$ cat config.mk
export PLATFORM = ihp-sg13g2
export DESIGN_NAME = mem_arbiter
export DESIGN_NICKNAME = d
export VERILOG_FILES = /design/src/rtl/mem_arb_pkg.sv /design/src/rtl/mem_arb_pick.sv /design/src/rtl/mem_arbiter.sv
export SDC_FILE = /design/constraint.sdc
export NUM_CORES = 1
export LEC_CHECK = 0
export BUFFER_PORTS_ARGS = -buffer_cell sg13g2_buf_2
export CAP_MARGIN = 10
export CORE_MARGIN = 20
export CORE_UTILIZATION = 30
export CTS_CLUSTER_DIAMETER = 60
export DETAILED_ROUTE_END_ITERATION = 10
export REMOVE_ABC_BUFFERS = 1
export SLEW_MARGIN = 20
export SYNTH_ARGS = -nofsm -noshare
export SYNTH_HDL_FRONTEND = slang
export SYNTH_SLANG_ARGS = --single-unit
$ cat constraint.sdc
create_clock -name clk -period 1 [get_ports clk]
set_input_delay 0.2 -clock clk [delete_from_list [all_inputs] [get_ports clk]]
set_output_delay 0.2 -clock clk [all_outputs]
set_load 0.005 [all_outputs]
$ cat src/rtl/mem_arb_pkg.sv
// Shared encodings for the CPU/DMA RAM arbiter: FSM states, owner codes
// and byte-lane constants.
package mem_arb_pkg;

  typedef enum logic [2:0] {
    ST_IDLE,
    ST_C_ISSUE,
    ST_C_DONE,
    ST_D_ISSUE,
    ST_D_DONE
  } arb_state_t;

  localparam logic [1:0] OWN_NONE = 2'b00;
  localparam logic [1:0] OWN_CPU  = 2'b01;
  localparam logic [1:0] OWN_DMA  = 2'b10;

  localparam logic [1:0] BE_NONE = 2'b00;
  localparam logic [1:0] BE_LO   = 2'b01;
  localparam logic [1:0] BE_HI   = 2'b10;
  localparam logic [1:0] BE_WORD = 2'b11;

endpackage

$ cat src/rtl/mem_arb_pick.sv
// Combinational winner selection: CPU has priority unless DMA has been
// passed over STARVE times in a row.
module mem_arb_pick
  import mem_arb_pkg::*;
#(
  parameter int unsigned STARVE = 4
) (
  input  logic       cpu_req,
  input  logic       dma_req,
  input  logic [3:0] starve_cnt,
  output logic       grant_cpu,
  output logic       grant_dma
);

  always_comb begin
    grant_cpu = 1'b0;
    grant_dma = 1'b0;
    if (cpu_req && dma_req) begin
      if (starve_cnt == 4'(STARVE)) grant_dma = 1'b1;
      else                          grant_cpu = 1'b1;
    end else if (cpu_req) begin
      grant_cpu = 1'b1;
    end else if (dma_req) begin
      grant_dma = 1'b1;
    end
  end

endmodule

$ cat src/rtl/mem_arbiter.sv
// Single-port RAM arbiter between the CPU memory interface and a DMA port.
// One access per ISSUE/DONE pair; read data is forwarded during the ack cycle.
module mem_arbiter
  import mem_arb_pkg::*;
#(
  parameter int unsigned AW     = 16,
  parameter int unsigned DW     = 16,
  parameter int unsigned STARVE = 4
) (
  input  logic          clk,
  input  logic          reset,
  input  logic          cpu_req,
  input  logic          cpu_we,
  input  logic          cpu_be,
  input  logic [AW-1:0] cpu_addr,
  input  logic [DW-1:0] cpu_wdata,
  output logic          cpu_ack,
  output logic [DW-1:0] cpu_rdata,
  output logic          cpu_wait,
  input  logic          dma_req,
  input  logic          dma_we,
  input  logic [AW-1:0] dma_addr,
  input  logic [DW-1:0] dma_wdata,
  output logic          dma_ack,
  output logic [DW-1:0] dma_rdata,
  output logic          ram_en,
  output logic          ram_we,
  output logic [1:0]    ram_be,
  output logic [AW-1:0] ram_addr,
  output logic [DW-1:0] ram_wdata,
  input  logic [DW-1:0] ram_rdata,
  output logic [1:0]    owner
);

  arb_state_t    state, state_nxt;
  logic [3:0]    starve_cnt;
  logic [AW-1:0] addr_q;
  logic [DW-1:0] wdata_q;
  logic          we_q;
  logic [1:0]    be_q;
  logic [DW-1:0] cpu_hold, dma_hold;
  logic          grant_cpu, grant_dma;
  logic          decide;

  mem_arb_pick #(.STARVE(STARVE)) u_pick (
    .cpu_req   (cpu_req),
    .dma_req   (dma_req),
    .starve_cnt(starve_cnt),
    .grant_cpu (grant_cpu),
    .grant_dma (grant_dma)
  );

  assign decide    = (state == ST_IDLE) || (state == ST_C_DONE) || (state == ST_D_DONE);
  assign cpu_wait  = cpu_req & ~cpu_ack;
  assign ram_addr  = addr_q;
  assign ram_wdata = wdata_q;
  assign ram_be    = be_q;

  always_ff @(posedge clk or negedge reset) begin
    if (!reset) begin
      state      <= ST_IDLE;
      starve_cnt <= '0;
      addr_q     <= '0;
      wdata_q    <= '0;
      we_q       <= 1'b0;
      be_q       <= BE_NONE;
      cpu_hold   <= '0;
      dma_hold   <= '0;
    end else begin
      state <= state_nxt;
      if (decide) begin
        if (!dma_req || grant_dma)
          starve_cnt <= '0;
        else if (grant_cpu && starve_cnt != 4'(STARVE))
          starve_cnt <= starve_cnt + 4'd1;

        if (grant_cpu) begin
          addr_q  <= cpu_addr;
          wdata_q <= cpu_wdata;
          we_q    <= cpu_we;
          // Reads and word writes use both lanes; byte writes pick by addr[0].
          if (cpu_we && cpu_be) be_q <= cpu_addr[0] ? BE_HI : BE_LO;
          else                  be_q <= BE_WORD;
        end else if (grant_dma) begin
          addr_q  <= dma_addr;
          wdata_q <= dma_wdata;
          we_q    <= dma_we;
          be_q    <= BE_WORD;
        end
      end
      if (state == ST_C_DONE && !we_q) cpu_hold <= ram_rdata;
      if (state == ST_D_DONE && !we_q) dma_hold <= ram_rdata;
    end
  end

  always_comb begin
    state_nxt = state;
    ram_en    = 1'b0;
    cpu_ack   = 1'b0;
    dma_ack   = 1'b0;
    owner     = OWN_NONE;
    cpu_rdata = cpu_hold;
    dma_rdata = dma_hold;
    case (state)
      ST_IDLE, ST_C_DONE, ST_D_DONE: begin
        if (grant_cpu)      state_nxt = ST_C_ISSUE;
        else if (grant_dma) state_nxt = ST_D_ISSUE;
        else                state_nxt = ST_IDLE;
        if (state == ST_C_DONE) begin
          cpu_ack = 1'b1;
          owner   = OWN_CPU;
          if (!we_q) cpu_rdata = ram_rdata;
        end
        if (state == ST_D_DONE) begin
          dma_ack = 1'b1;
          owner   = OWN_DMA;
          if (!we_q) dma_rdata = ram_rdata;
        end
      end
      ST_C_ISSUE: begin
        state_nxt = ST_C_DONE;
        ram_en    = 1'b1;
        owner     = OWN_CPU;
      end
      ST_D_ISSUE: begin
        state_nxt = ST_D_DONE;
        ram_en    = 1'b1;
        owner     = OWN_DMA;
      end
      default: state_nxt = ST_IDLE;
    endcase
    ram_we = ram_en & we_q;
  end

endmodule

Yosys cells after proc, flatten, opt, wreduce, memory -nomap -nowiden
Cells that the tools add are included.
- memory bits (read-only): 0
- bits in writable memories: 0
- bits of input ports: 87
- bits in latches: 0
- memories: 0
- register bits after elaboration: 74
- magnitude comparators: 0
- eq/ne operators: 6
- div/mod/pow operators: 0
- mux-type cells: 36
- $mul: 0
- bitwise logic cells: 3
- $add $sub $neg: 1
- shifts and indexed selects: 0
- reduce and logical (&&, ||, !) cells: 17
- operator list (operator ; number):
    two-way mux 16 bit ; 10
    two-way mux 1 bit ; 15
    two-way mux 2 bit ; 7
    case mux 3 bit (3 select lines) ; 1
    two-way mux 4 bit ; 2
    equality test 3 x 2 -> 1 bit, second input constant ; 2
    case mux 2 bit (3 select lines) ; 1
    logical AND 1 bit ; 5
    adder 4 x 1 -> 4 bit, second input constant ; 1
    equality test 4 x 3 -> 1 bit, second input constant ; 1
    != test 4 x 3 -> 1 bit, second input constant ; 1
    AND reduction 2 bit ; 2
    nonzero test 2 bit ; 2
    equality test 3 x 1 -> 1 bit, second input constant ; 1
    equality test 3 bit, second input constant ; 1
    logical NOT 3 bit ; 1
    logical OR 1 bit ; 3
    OR reduction 3 bit ; 1
    bitwise AND 1 bit ; 2
    logical NOT 1 bit ; 2
    OR reduction 2 bit ; 1
    NOT 1 bit ; 1

Logic depth before layout (Yosys ltp)
Gate-level depths: netlist of the first run.
- depth after elaboration: 6
- mapped depth: 6
- mapped depth without buffers: 5

Cells and area by module
From an unflattened synthesis of the first run, not the netlist that was laid out.
- cells, all modules: 276
- area, all modules: 6773.1 sq um
- modules (own cells, without submodules) (module ; cells an instance ; seq. area each (sq um) ; area an instance (sq um) ; times used):
    mem_arbiter ; 269 ; 3625.2 ; 6707.8 ; 1
    mem_arb_pick ; 7 ; 0.0 ; 65.3 ; 1

Least setup slack after synthesis of the first run
No wires, ideal clock.
- path type: reg2out
- start point: register state[1]
- end point: output cpu_rdata[0]
- path slack: -0.062 ns
- data arrival time: 0.862 ns
- cell stages (with the launch flop): 7
- required time: 0.800 ns
- cell sequence: dfrbpq_1 > inv_4 > nor3_2 > and2_1 > buf_8 > buf_16 > mux2_1
- longest elaborated chain between the ends: 3
- elaborated cells between the ends (all ways): 6
- classes of those cells: 2 x eq/ne; 2 x mux; 2 x reduce/logical
- RTL lines (item ; line ; RTL):
    from (decl) ; mem_arbiter.sv:35 ; arb_state_t state, state_nxt;
    from (signal assigned) ; mem_arbiter.sv:70 ; state <= state_nxt;
    equality test 3 x 2 -> 1 bit, or another cell as far along ; mem_arbiter.sv:104, mem_arbiter.sv:109 ;
    OR reduction 3 bit / two-way mux 16 bit (equally long branches) ; mem_arbiter.sv:104, mem_arbiter.sv:109 ;
    two-way mux 16 bit (*) ; mem_arbiter.sv:104 ; case (state)
    to (decl) ; mem_arbiter.sv:18 ; output logic [DW-1:0] cpu_rdata,
Mark *: on every way between the ends. The rest lies on a longest branch, timed or not.

Final worst setup path of the first run
- start point: register state[1]
- end point: output cpu_rdata[12]
The elaborated chain is that of the path after synthesis.

==> results.json, run 1 <==
{
  "antenna_left": 0,
  "finalCoreUtilization_pct": 47.6,
  "pins_over_their_fanout_limit": 1,
  "leakagePower_nw": 891,
  "area_added_between_synthesis_and_finish_pct": 53.2,
  "final_worst_hold_slack_ps": 87.4,
  "count_of_endpoints_failing_hold_in_the_final_timing_report": 0,
  "gp_congestion": 0.581,
  "yosysUniqueCellTypes": 29,
  "hold_path_startpoint": "dma_wdata[5]",
  "placed_area_um2": 9380,
  "critical_path.top_delay_family": "buffers and inverters",
  "clock_path_buffers": 2,
  "grt_antenna_before_repair": 0,
  "clkLatencyLatePin_ps": 290,
  "startpoint_type": "flip-flop",
  "power-per-cell-area_nw_per_um2": 1320,
  "instances_no_fill": 659,
  "slew_headroom_pct": 91.8,
  "critical_path.reg2reg.startpoint": "state[1]",
  "finalPower_mw": 14.8,
  "ys_top_cells_by_count": "74 x sg13g2_dfrbpq_1, 62 x sg13g2_mux2_1, 39 x sg13g2_o21ai_1, 38 x sg13g2_and2_1, 38 x sg13g2_inv_1",
  "transition_time_at_the_pin_with_the_least_slew_margin_ps": 207,
  "synth_seq_cells": 74,
  "worstSetupEndpointType": "output port",
  "clock-skew-final_ps": 3.76,
  "final-setup-viol-count": 88,
  "ff2ff_setup_slack_ps": -130,
  "via_count_normalized_by_instance_count": 5.62,
  "netlist_top_cells_area": "sg13g2_dfrbpq_1 49%, sg13g2_mux2_1 15%, sg13g2_a22oi_1 5.2%",
  "tap-cell-count": 0,
  "cts_tree": "done",
  "die_h_um": 196,
  "holdPathEnd": "ram_wdata[5]",
  "drive_above_1_share_pct": 44.6,
  "numCtsBuffers": 17,
  "netlist.area_leader.share_pct": 49.5,
  "antennaDiodeCount": 0,
  "detailedPlacementHpwl_um": 14500,
  "drc": 0,
  "netlist_area_before_placement_um2": 7330,
  "dieWidth_um": 196,
  "drt_first_iter_violations": 164,
  "drt_pass1_iterations": 4,
  "wire_per_inst_um": 28.3,
  "r2r-end": "cpu_hold[11]",
  "io_buffers": 159,
  "global_route_wire_length_before_repair_um": 28000,
  "cts.hold.buffers_added": 0,
  "floorplan.io_pins": 160,
  "rsz0062_at_grt": "true",
  "wirelength_um": 18700,
  "arrival_time_worst_endpoint_ps": 1220,
  "grt_overflow_total": 0,
  "final_cycle_share_pct": 142,
  "hold_path_stages": 3,
  "cp.required_ps": 800,
  "largest_net_degree_at_the_start_of_global_routing": 17,
  "post-synth-top-count-cell": "sg13g2_dfrbpq_1",
  "routed-via-count": 3706,
  "syn-mean-instance-area_um2": 18.9,
  "cts-htree-levels": 4,
  "hold_path.class": "primary input to flip-flop",
  "start_util_pct": 31.1,
  "placedCellCount": 610,
  "timing.critical_path.slowest_stage_cell": "sg13g2_dfrbpq_2",
  "ir_worst_vdd_uv": 17500,
  "coreArea_um2": 23600,
  "cts_root_buffer": "sg13g2_buf_8",
  "timing.final.max_slew_violations": 0,
  "rows": 40,
  "worstPathCellList": "inv_4 -> nor3_2 -> and2_2 -> buf_16 -> buf_1 -> mux2_1 -> buf_2",
  "max_cap_violations": 0,
  "grt_pass1_vias": 4121,
  "fmaxAchievable_ghz": 0.706,
  "syn-instance-count": 387,
  "r2r.worst_path.cells": 9,
  "path_max_fanout": 8,
  "timing.final.crit_period_ps": 1420,
  "design_area_um2": 11200,
  "yosysWarningCount": 1,
  "worst_path_largest_cell_delay_ps": 210,
  "outcome": "finished with violations",
  "final_critical_path_setup_slack_ps": -417,
  "clkSlewWorstSetupHoldPaths_ps": 30,
  "cts_num_sinks": 74,
  "combined_buffer_and_inverter_count_along_the_critical_path": 4,
  "worstSetupPathType": "flip-flop to output port",
  "synth_top_flop_cell": "sg13g2_dfrbpq_1",
  "floorplan.die_area_um2": 38500,
  "yosys.area.top_type": "sg13g2_dfrbpq_1",
  "design.final.nets": 742,
  "yosysSeqAreaShare_pct": 49.5,
  "track_usage_pct": 6.38,
  "violations": "fanout limit, setup timing"
}
routing by layer:
metal	global-route usage (%)	vias to the layer above	part of all wire, %	wire, µm
Metal3	10.9	37	47	8760
Metal2	15.0	1733	52	9640
Metal4	0	0	1.5	273
Metal1	-	1936	-	-
Metal5	0	-	0	0
layout by cell type (no fill, tap or decap), types with 4 or more instances in the layout:
| master | count |
|---|---|
| sg13g2_buf_2 | 180 |
| sg13g2_dfrbpq_1 | 71 |
| sg13g2_mux2_1 | 62 |
| sg13g2_buf_1 | 47 |
| sg13g2_inv_1 | 44 |
| sg13g2_o21ai_1 | 39 |
| sg13g2_and2_1 | 37 |
| sg13g2_buf_8 | 36 |
| sg13g2_a22oi_1 | 35 |
| sg13g2_buf_16 | 32 |
| sg13g2_a21oi_2 | 26 |
| sg13g2_a21oi_1 | 11 |
| sg13g2_nand2_1 | 6 |
| sg13g2_nor3_2 | 4 |
| sg13g2_nand3_1 | 4 |
cell families (layout without fill, tap and decap cells):
| family | Yosys count | count (layout) | share of synthesized area, % |
|---|---|---|---|
| AO/OA/AOI/OAI | 113 | 113 | 15.0 |
| XOR/XNOR | 1 | 1 | 0.198 |
| buffers and inverters | 71 | 343 | 11.4 |
| flip-flops | 74 | 74 | 49.5 |
| multiplexers | 64 | 64 | 15.9 |
| AND/OR/NAND/NOR | 64 | 64 | 8.05 |
tightest hold or removal path: cells and delay by family:
family	cells	cell delay, ps
buffers and inverters	1	60
AOI/OAI and AO/OA	2	90
cell type report:
type	instances	area [µm²]
clock buffers	17	749
repair buffers	280	3550
fillers	1340	12400
multi-input cells	242	3040
clock inverters	6	32.7
flip-flops and latches	74	3630
inverters	40	225
registers in the layout, indices dropped and copies added, names as in the netlist:
signal	flops
cpu_hold	16
we_q	1
state	3
dma_hold	16
ram_addr	16
ram_wdata	16
starve_cnt	4
ram_be	2
timing repair:
item / CTS / global route
gates resized for setup: 79 / 23
endpoints found under the setup margin: 95 / 104
pin swaps: 11 / 11
setup buffers: 21 / 11
gates cloned: 0 / 0
report_power, final:
group,total (mW),internal [mW],switching (mW)
Combinational,5.08,3.21,1.88
Clock,3.41,2.41,1.00
Sequential,6.30,5.81,0.487
Total,14.8,11.4,3.37
per-stage QoR:
| stage | setup slack, ps | TNS (ps) |
|---|---|---|
| 2_1_floorplan | -1240 | -67840 |
| 3_3_place_gp | -91.0 | -3930 |
| 3_5_place_dp | -166 | -7050 |
| 4_1_cts | -403 | -16230 |
| 5_1_grt | -487 | -23120 |
| 6_report | -417 | -16330 |
how the worst max path moves through the flow:
| stage | start | endpoint | depth (start not counted) |
|---|---|---|---|
| finish | state[1] | cpu_rdata[12] | 7 |
| floorplan | cpu_req | ram_be[0] | 4 |
| global route | state[1] | cpu_rdata[3] | 7 |
| global placement | state[1] | cpu_rdata[7] | 7 |
| detailed placement | state[2] | ram_addr[14] | 9 |
| CTS | state[1] | cpu_rdata[15] | 7 |
(Power assumes the default switching activity.)
==> inputs of run 2 (changes only) <==
--- a/config.mk
+++ b/config.mk
@@ -9,10 +9,11 @@
 export CAP_MARGIN = 10
 export CORE_MARGIN = 20
 export CORE_UTILIZATION = 30
-export CTS_CLUSTER_DIAMETER = 60
+export CTS_BUF_LIST = sg13g2_buf_8
 export DETAILED_ROUTE_END_ITERATION = 10
 export REMOVE_ABC_BUFFERS = 1
 export SLEW_MARGIN = 20
 export SYNTH_ARGS = -nofsm -noshare
 export SYNTH_HDL_FRONTEND = slang
+export SYNTH_HIERARCHICAL = 1
 export SYNTH_SLANG_ARGS = --single-unit
==> results.json, run 2 <==
{
  "most_frequent_cells_in_the_layout": "175 x sg13g2_buf_2, 130 x sg13g2_mux2_1, 67 x sg13g2_dfrbpq_1, 36 x sg13g2_buf_8, 29 x sg13g2_buf_1",
  "clkLatencyLatePin_ps": 220,
  "via_count_normalized_by_instance_count": 5.39,
  "count_of_endpoints_failing_hold_in_the_final_timing_report": 0,
  "clock-skew-final_ps": 1.70,
  "timing.final.max_slew_violations": 0,
  "floorplan.die_area_um2": 36200,
  "placedCellCount": 487,
  "yosysSeqAreaShare_pct": 53.5,
  "drc": 0,
  "worstSetupEndpointType": "output port",
  "clock_path_buffers": 2,
  "routed-via-count": 2825,
  "violations": "fanout limit, setup timing",
  "wire_per_inst_um": 29.2,
  "yosys.area.top_type": "sg13g2_dfrbpq_1",
  "cts_tree": "done",
  "rows": 39,
  "grt_pass1_vias": 3384,
  "ff2ff_setup_slack_ps": -140,
  "numCtsBuffers": 17,
  "clkSlewWorstSetupHoldPaths_ps": 30,
  "final_critical_path_setup_slack_ps": -267,
  "io_buffers": 159,
  "timing.final.crit_period_ps": 1270,
  "yosysWarningCount": 4,
  "grt_overflow_total": 0,
  "cp.required_ps": 800,
  "path_max_fanout": 5,
  "startpoint_type": "flip-flop",
  "netlist.area_leader.share_pct": 53.5,
  "drive_above_1_share_pct": 48.1,
  "synth_seq_cells": 74,
  "yosysUniqueCellTypes": 27,
  "syn-mean-instance-area_um2": 24.5,
  "finalCoreUtilization_pct": 45.4,
  "synth_top_flop_cell": "sg13g2_dfrbpq_1",
  "mostFrequentLayoutCell": "sg13g2_buf_2",
  "dieWidth_um": 190,
  "transition_time_at_the_pin_with_the_least_slew_margin_ps": 214,
  "global_route_wire_length_before_repair_um": 23500,
  "drt_pass1_iterations": 4,
  "arrival_time_worst_endpoint_ps": 1070,
  "cts-htree-levels": 4,
  "cts_root_buffer": "sg13g2_buf_8",
  "ys_top_cells_by_count": "130 x sg13g2_mux2_1, 74 x sg13g2_dfrbpq_1, 8 x sg13g2_nand3_1, 6 x sg13g2_buf_8",
  "drt_first_iter_violations": 40,
  "die_h_um": 190,
  "netlist_area_before_placement_um2": 6770,
  "slew_headroom_pct": 91.5,
  "wirelength_um": 15300,
  "design.final.nets": 607,
  "gp_congestion": 0.600,
  "floorplan.io_pins": 160,
  "leakagePower_nw": 846,
  "grt_antenna_before_repair": 0,
  "worstSetupPathType": "flip-flop to output port",
  "netlist_top_cells_area": "sg13g2_dfrbpq_1 54%, sg13g2_mux2_1 35%, sg13g2_buf_8 2.1%",
  "coreArea_um2": 22100,
  "cts_num_sinks": 74,
  "syn-instance-count": 276,
  "instances_no_fill": 524,
  "power-per-cell-area_nw_per_um2": 1180,
  "outcome": "finished with violations",
  "fmaxAchievable_ghz": 0.789,
  "max_cap_violations": 0,
  "hold_path.class": "primary input to flip-flop",
  "area_added_between_synthesis_and_finish_pct": 47.9,
  "ir_worst_vdd_uv": 16100,
  "largest_net_degree_at_the_start_of_global_routing": 17,
  "post-synth-top-count-cell": "sg13g2_mux2_1",
  "tap-cell-count": 0,
  "detailedPlacementHpwl_um": 12500,
  "start_util_pct": 30.7,
  "antenna_left": 0,
  "final_cycle_share_pct": 127,
  "rsz0062_at_grt": "true",
  "track_usage_pct": 5.80,
  "dp_worst_setup_slack_ps": -175,
  "antennaDiodeCount": 0,
  "finalPower_mw": 11.8,
  "final-setup-viol-count": 81,
  "cts.hold.buffers_added": 0,
  "pins_over_their_fanout_limit": 1
}
[run 2: final timing paths]
| kind | startpoint | end | cells after the start |
|---|---|---|---|
| worst max-delay path | state[0] | cpu_rdata[12] | 6 |
| max in group asynchronous | reset | dma_hold[8] | 3 |
| worst min-delay path | ram_rdata[13] | cpu_hold[13] | 2 |
| min in group asynchronous | reset | ram_wdata[6] | 1 |
| worst max register to register | starve_cnt[0] | ram_be[1] | 6 |
| worst min register to register | ram_addr[10] | ram_addr[10] | 1 |
[run 2: through the flow]
| step | cell area (µm²) | hold WS (ps) | setup TNS [ps] |
|---|---|---|---|
| after floorplan | 6550 | 297 | -139670 |
| after global placement | 8940 | 308 | -6100 |
| after detailed placement | 8940 | 310 | -7160 |
| after CTS | 9860 | 175 | -15010 |
| after global routing | 10000 | 170 | -19180 |
| final | 10000 | 190 | -13260 |
[run 2: timing repair]
item                                    CTS  global route
gates resized for setup                  41            22
setup buffers                            14             7
endpoints found under the setup margin   86           100
pin swaps                                12             5
[run 2: layer usage]
metal / track usage [%] / vias up / routed length, µm
Metal1: - / 1558 / -
Metal2: 13.6 / 1253 / 8000
Metal3: 10.0 / 14 / 7260
Metal4: 0 / 0 / 50
Metal5: 0 / - / 0
[run 2: logic make-up (layout without fill, tap and decap cells)]
group	after synthesis	count (layout)	synth area share [%]
AO/OA/AOI/OAI	11	11	1.63
multiplexers	132	132	35.4
AND/OR/NAND/NOR	37	37	5.57
flip-flops	74	74	53.5
buffers and inverters	22	270	3.86
[run 2: cell type report]
class / count / area [µm²]
Multi-Input combinational cell: 180 / 2930
Timing Repair Buffer: 241 / 2970
Fill cell: 1285 / 12100
Sequential cell: 74 / 3640
Clock inverter: 6 / 32.7
Inverter: 6 / 45.4
Clock buffer: 17 / 401
[run 2: critical path, stage by stage (launching register included)]
cell and delay, ps:
sg13g2_dfrbpq_2 190, sg13g2_nand2b_1 110, sg13g2_nor3_2 100, sg13g2_buf_8 120, sg13g2_buf_8 80, sg13g2_mux2_1 160, sg13g2_buf_2 80
[run 2: where the power goes]
group          switching, mW  total [mW]  internal, mW
registers              0.392        6.01          5.62
logic                   1.27        3.81          2.55
clock network          0.768        2.02          1.25
total                   2.43        11.8          9.42
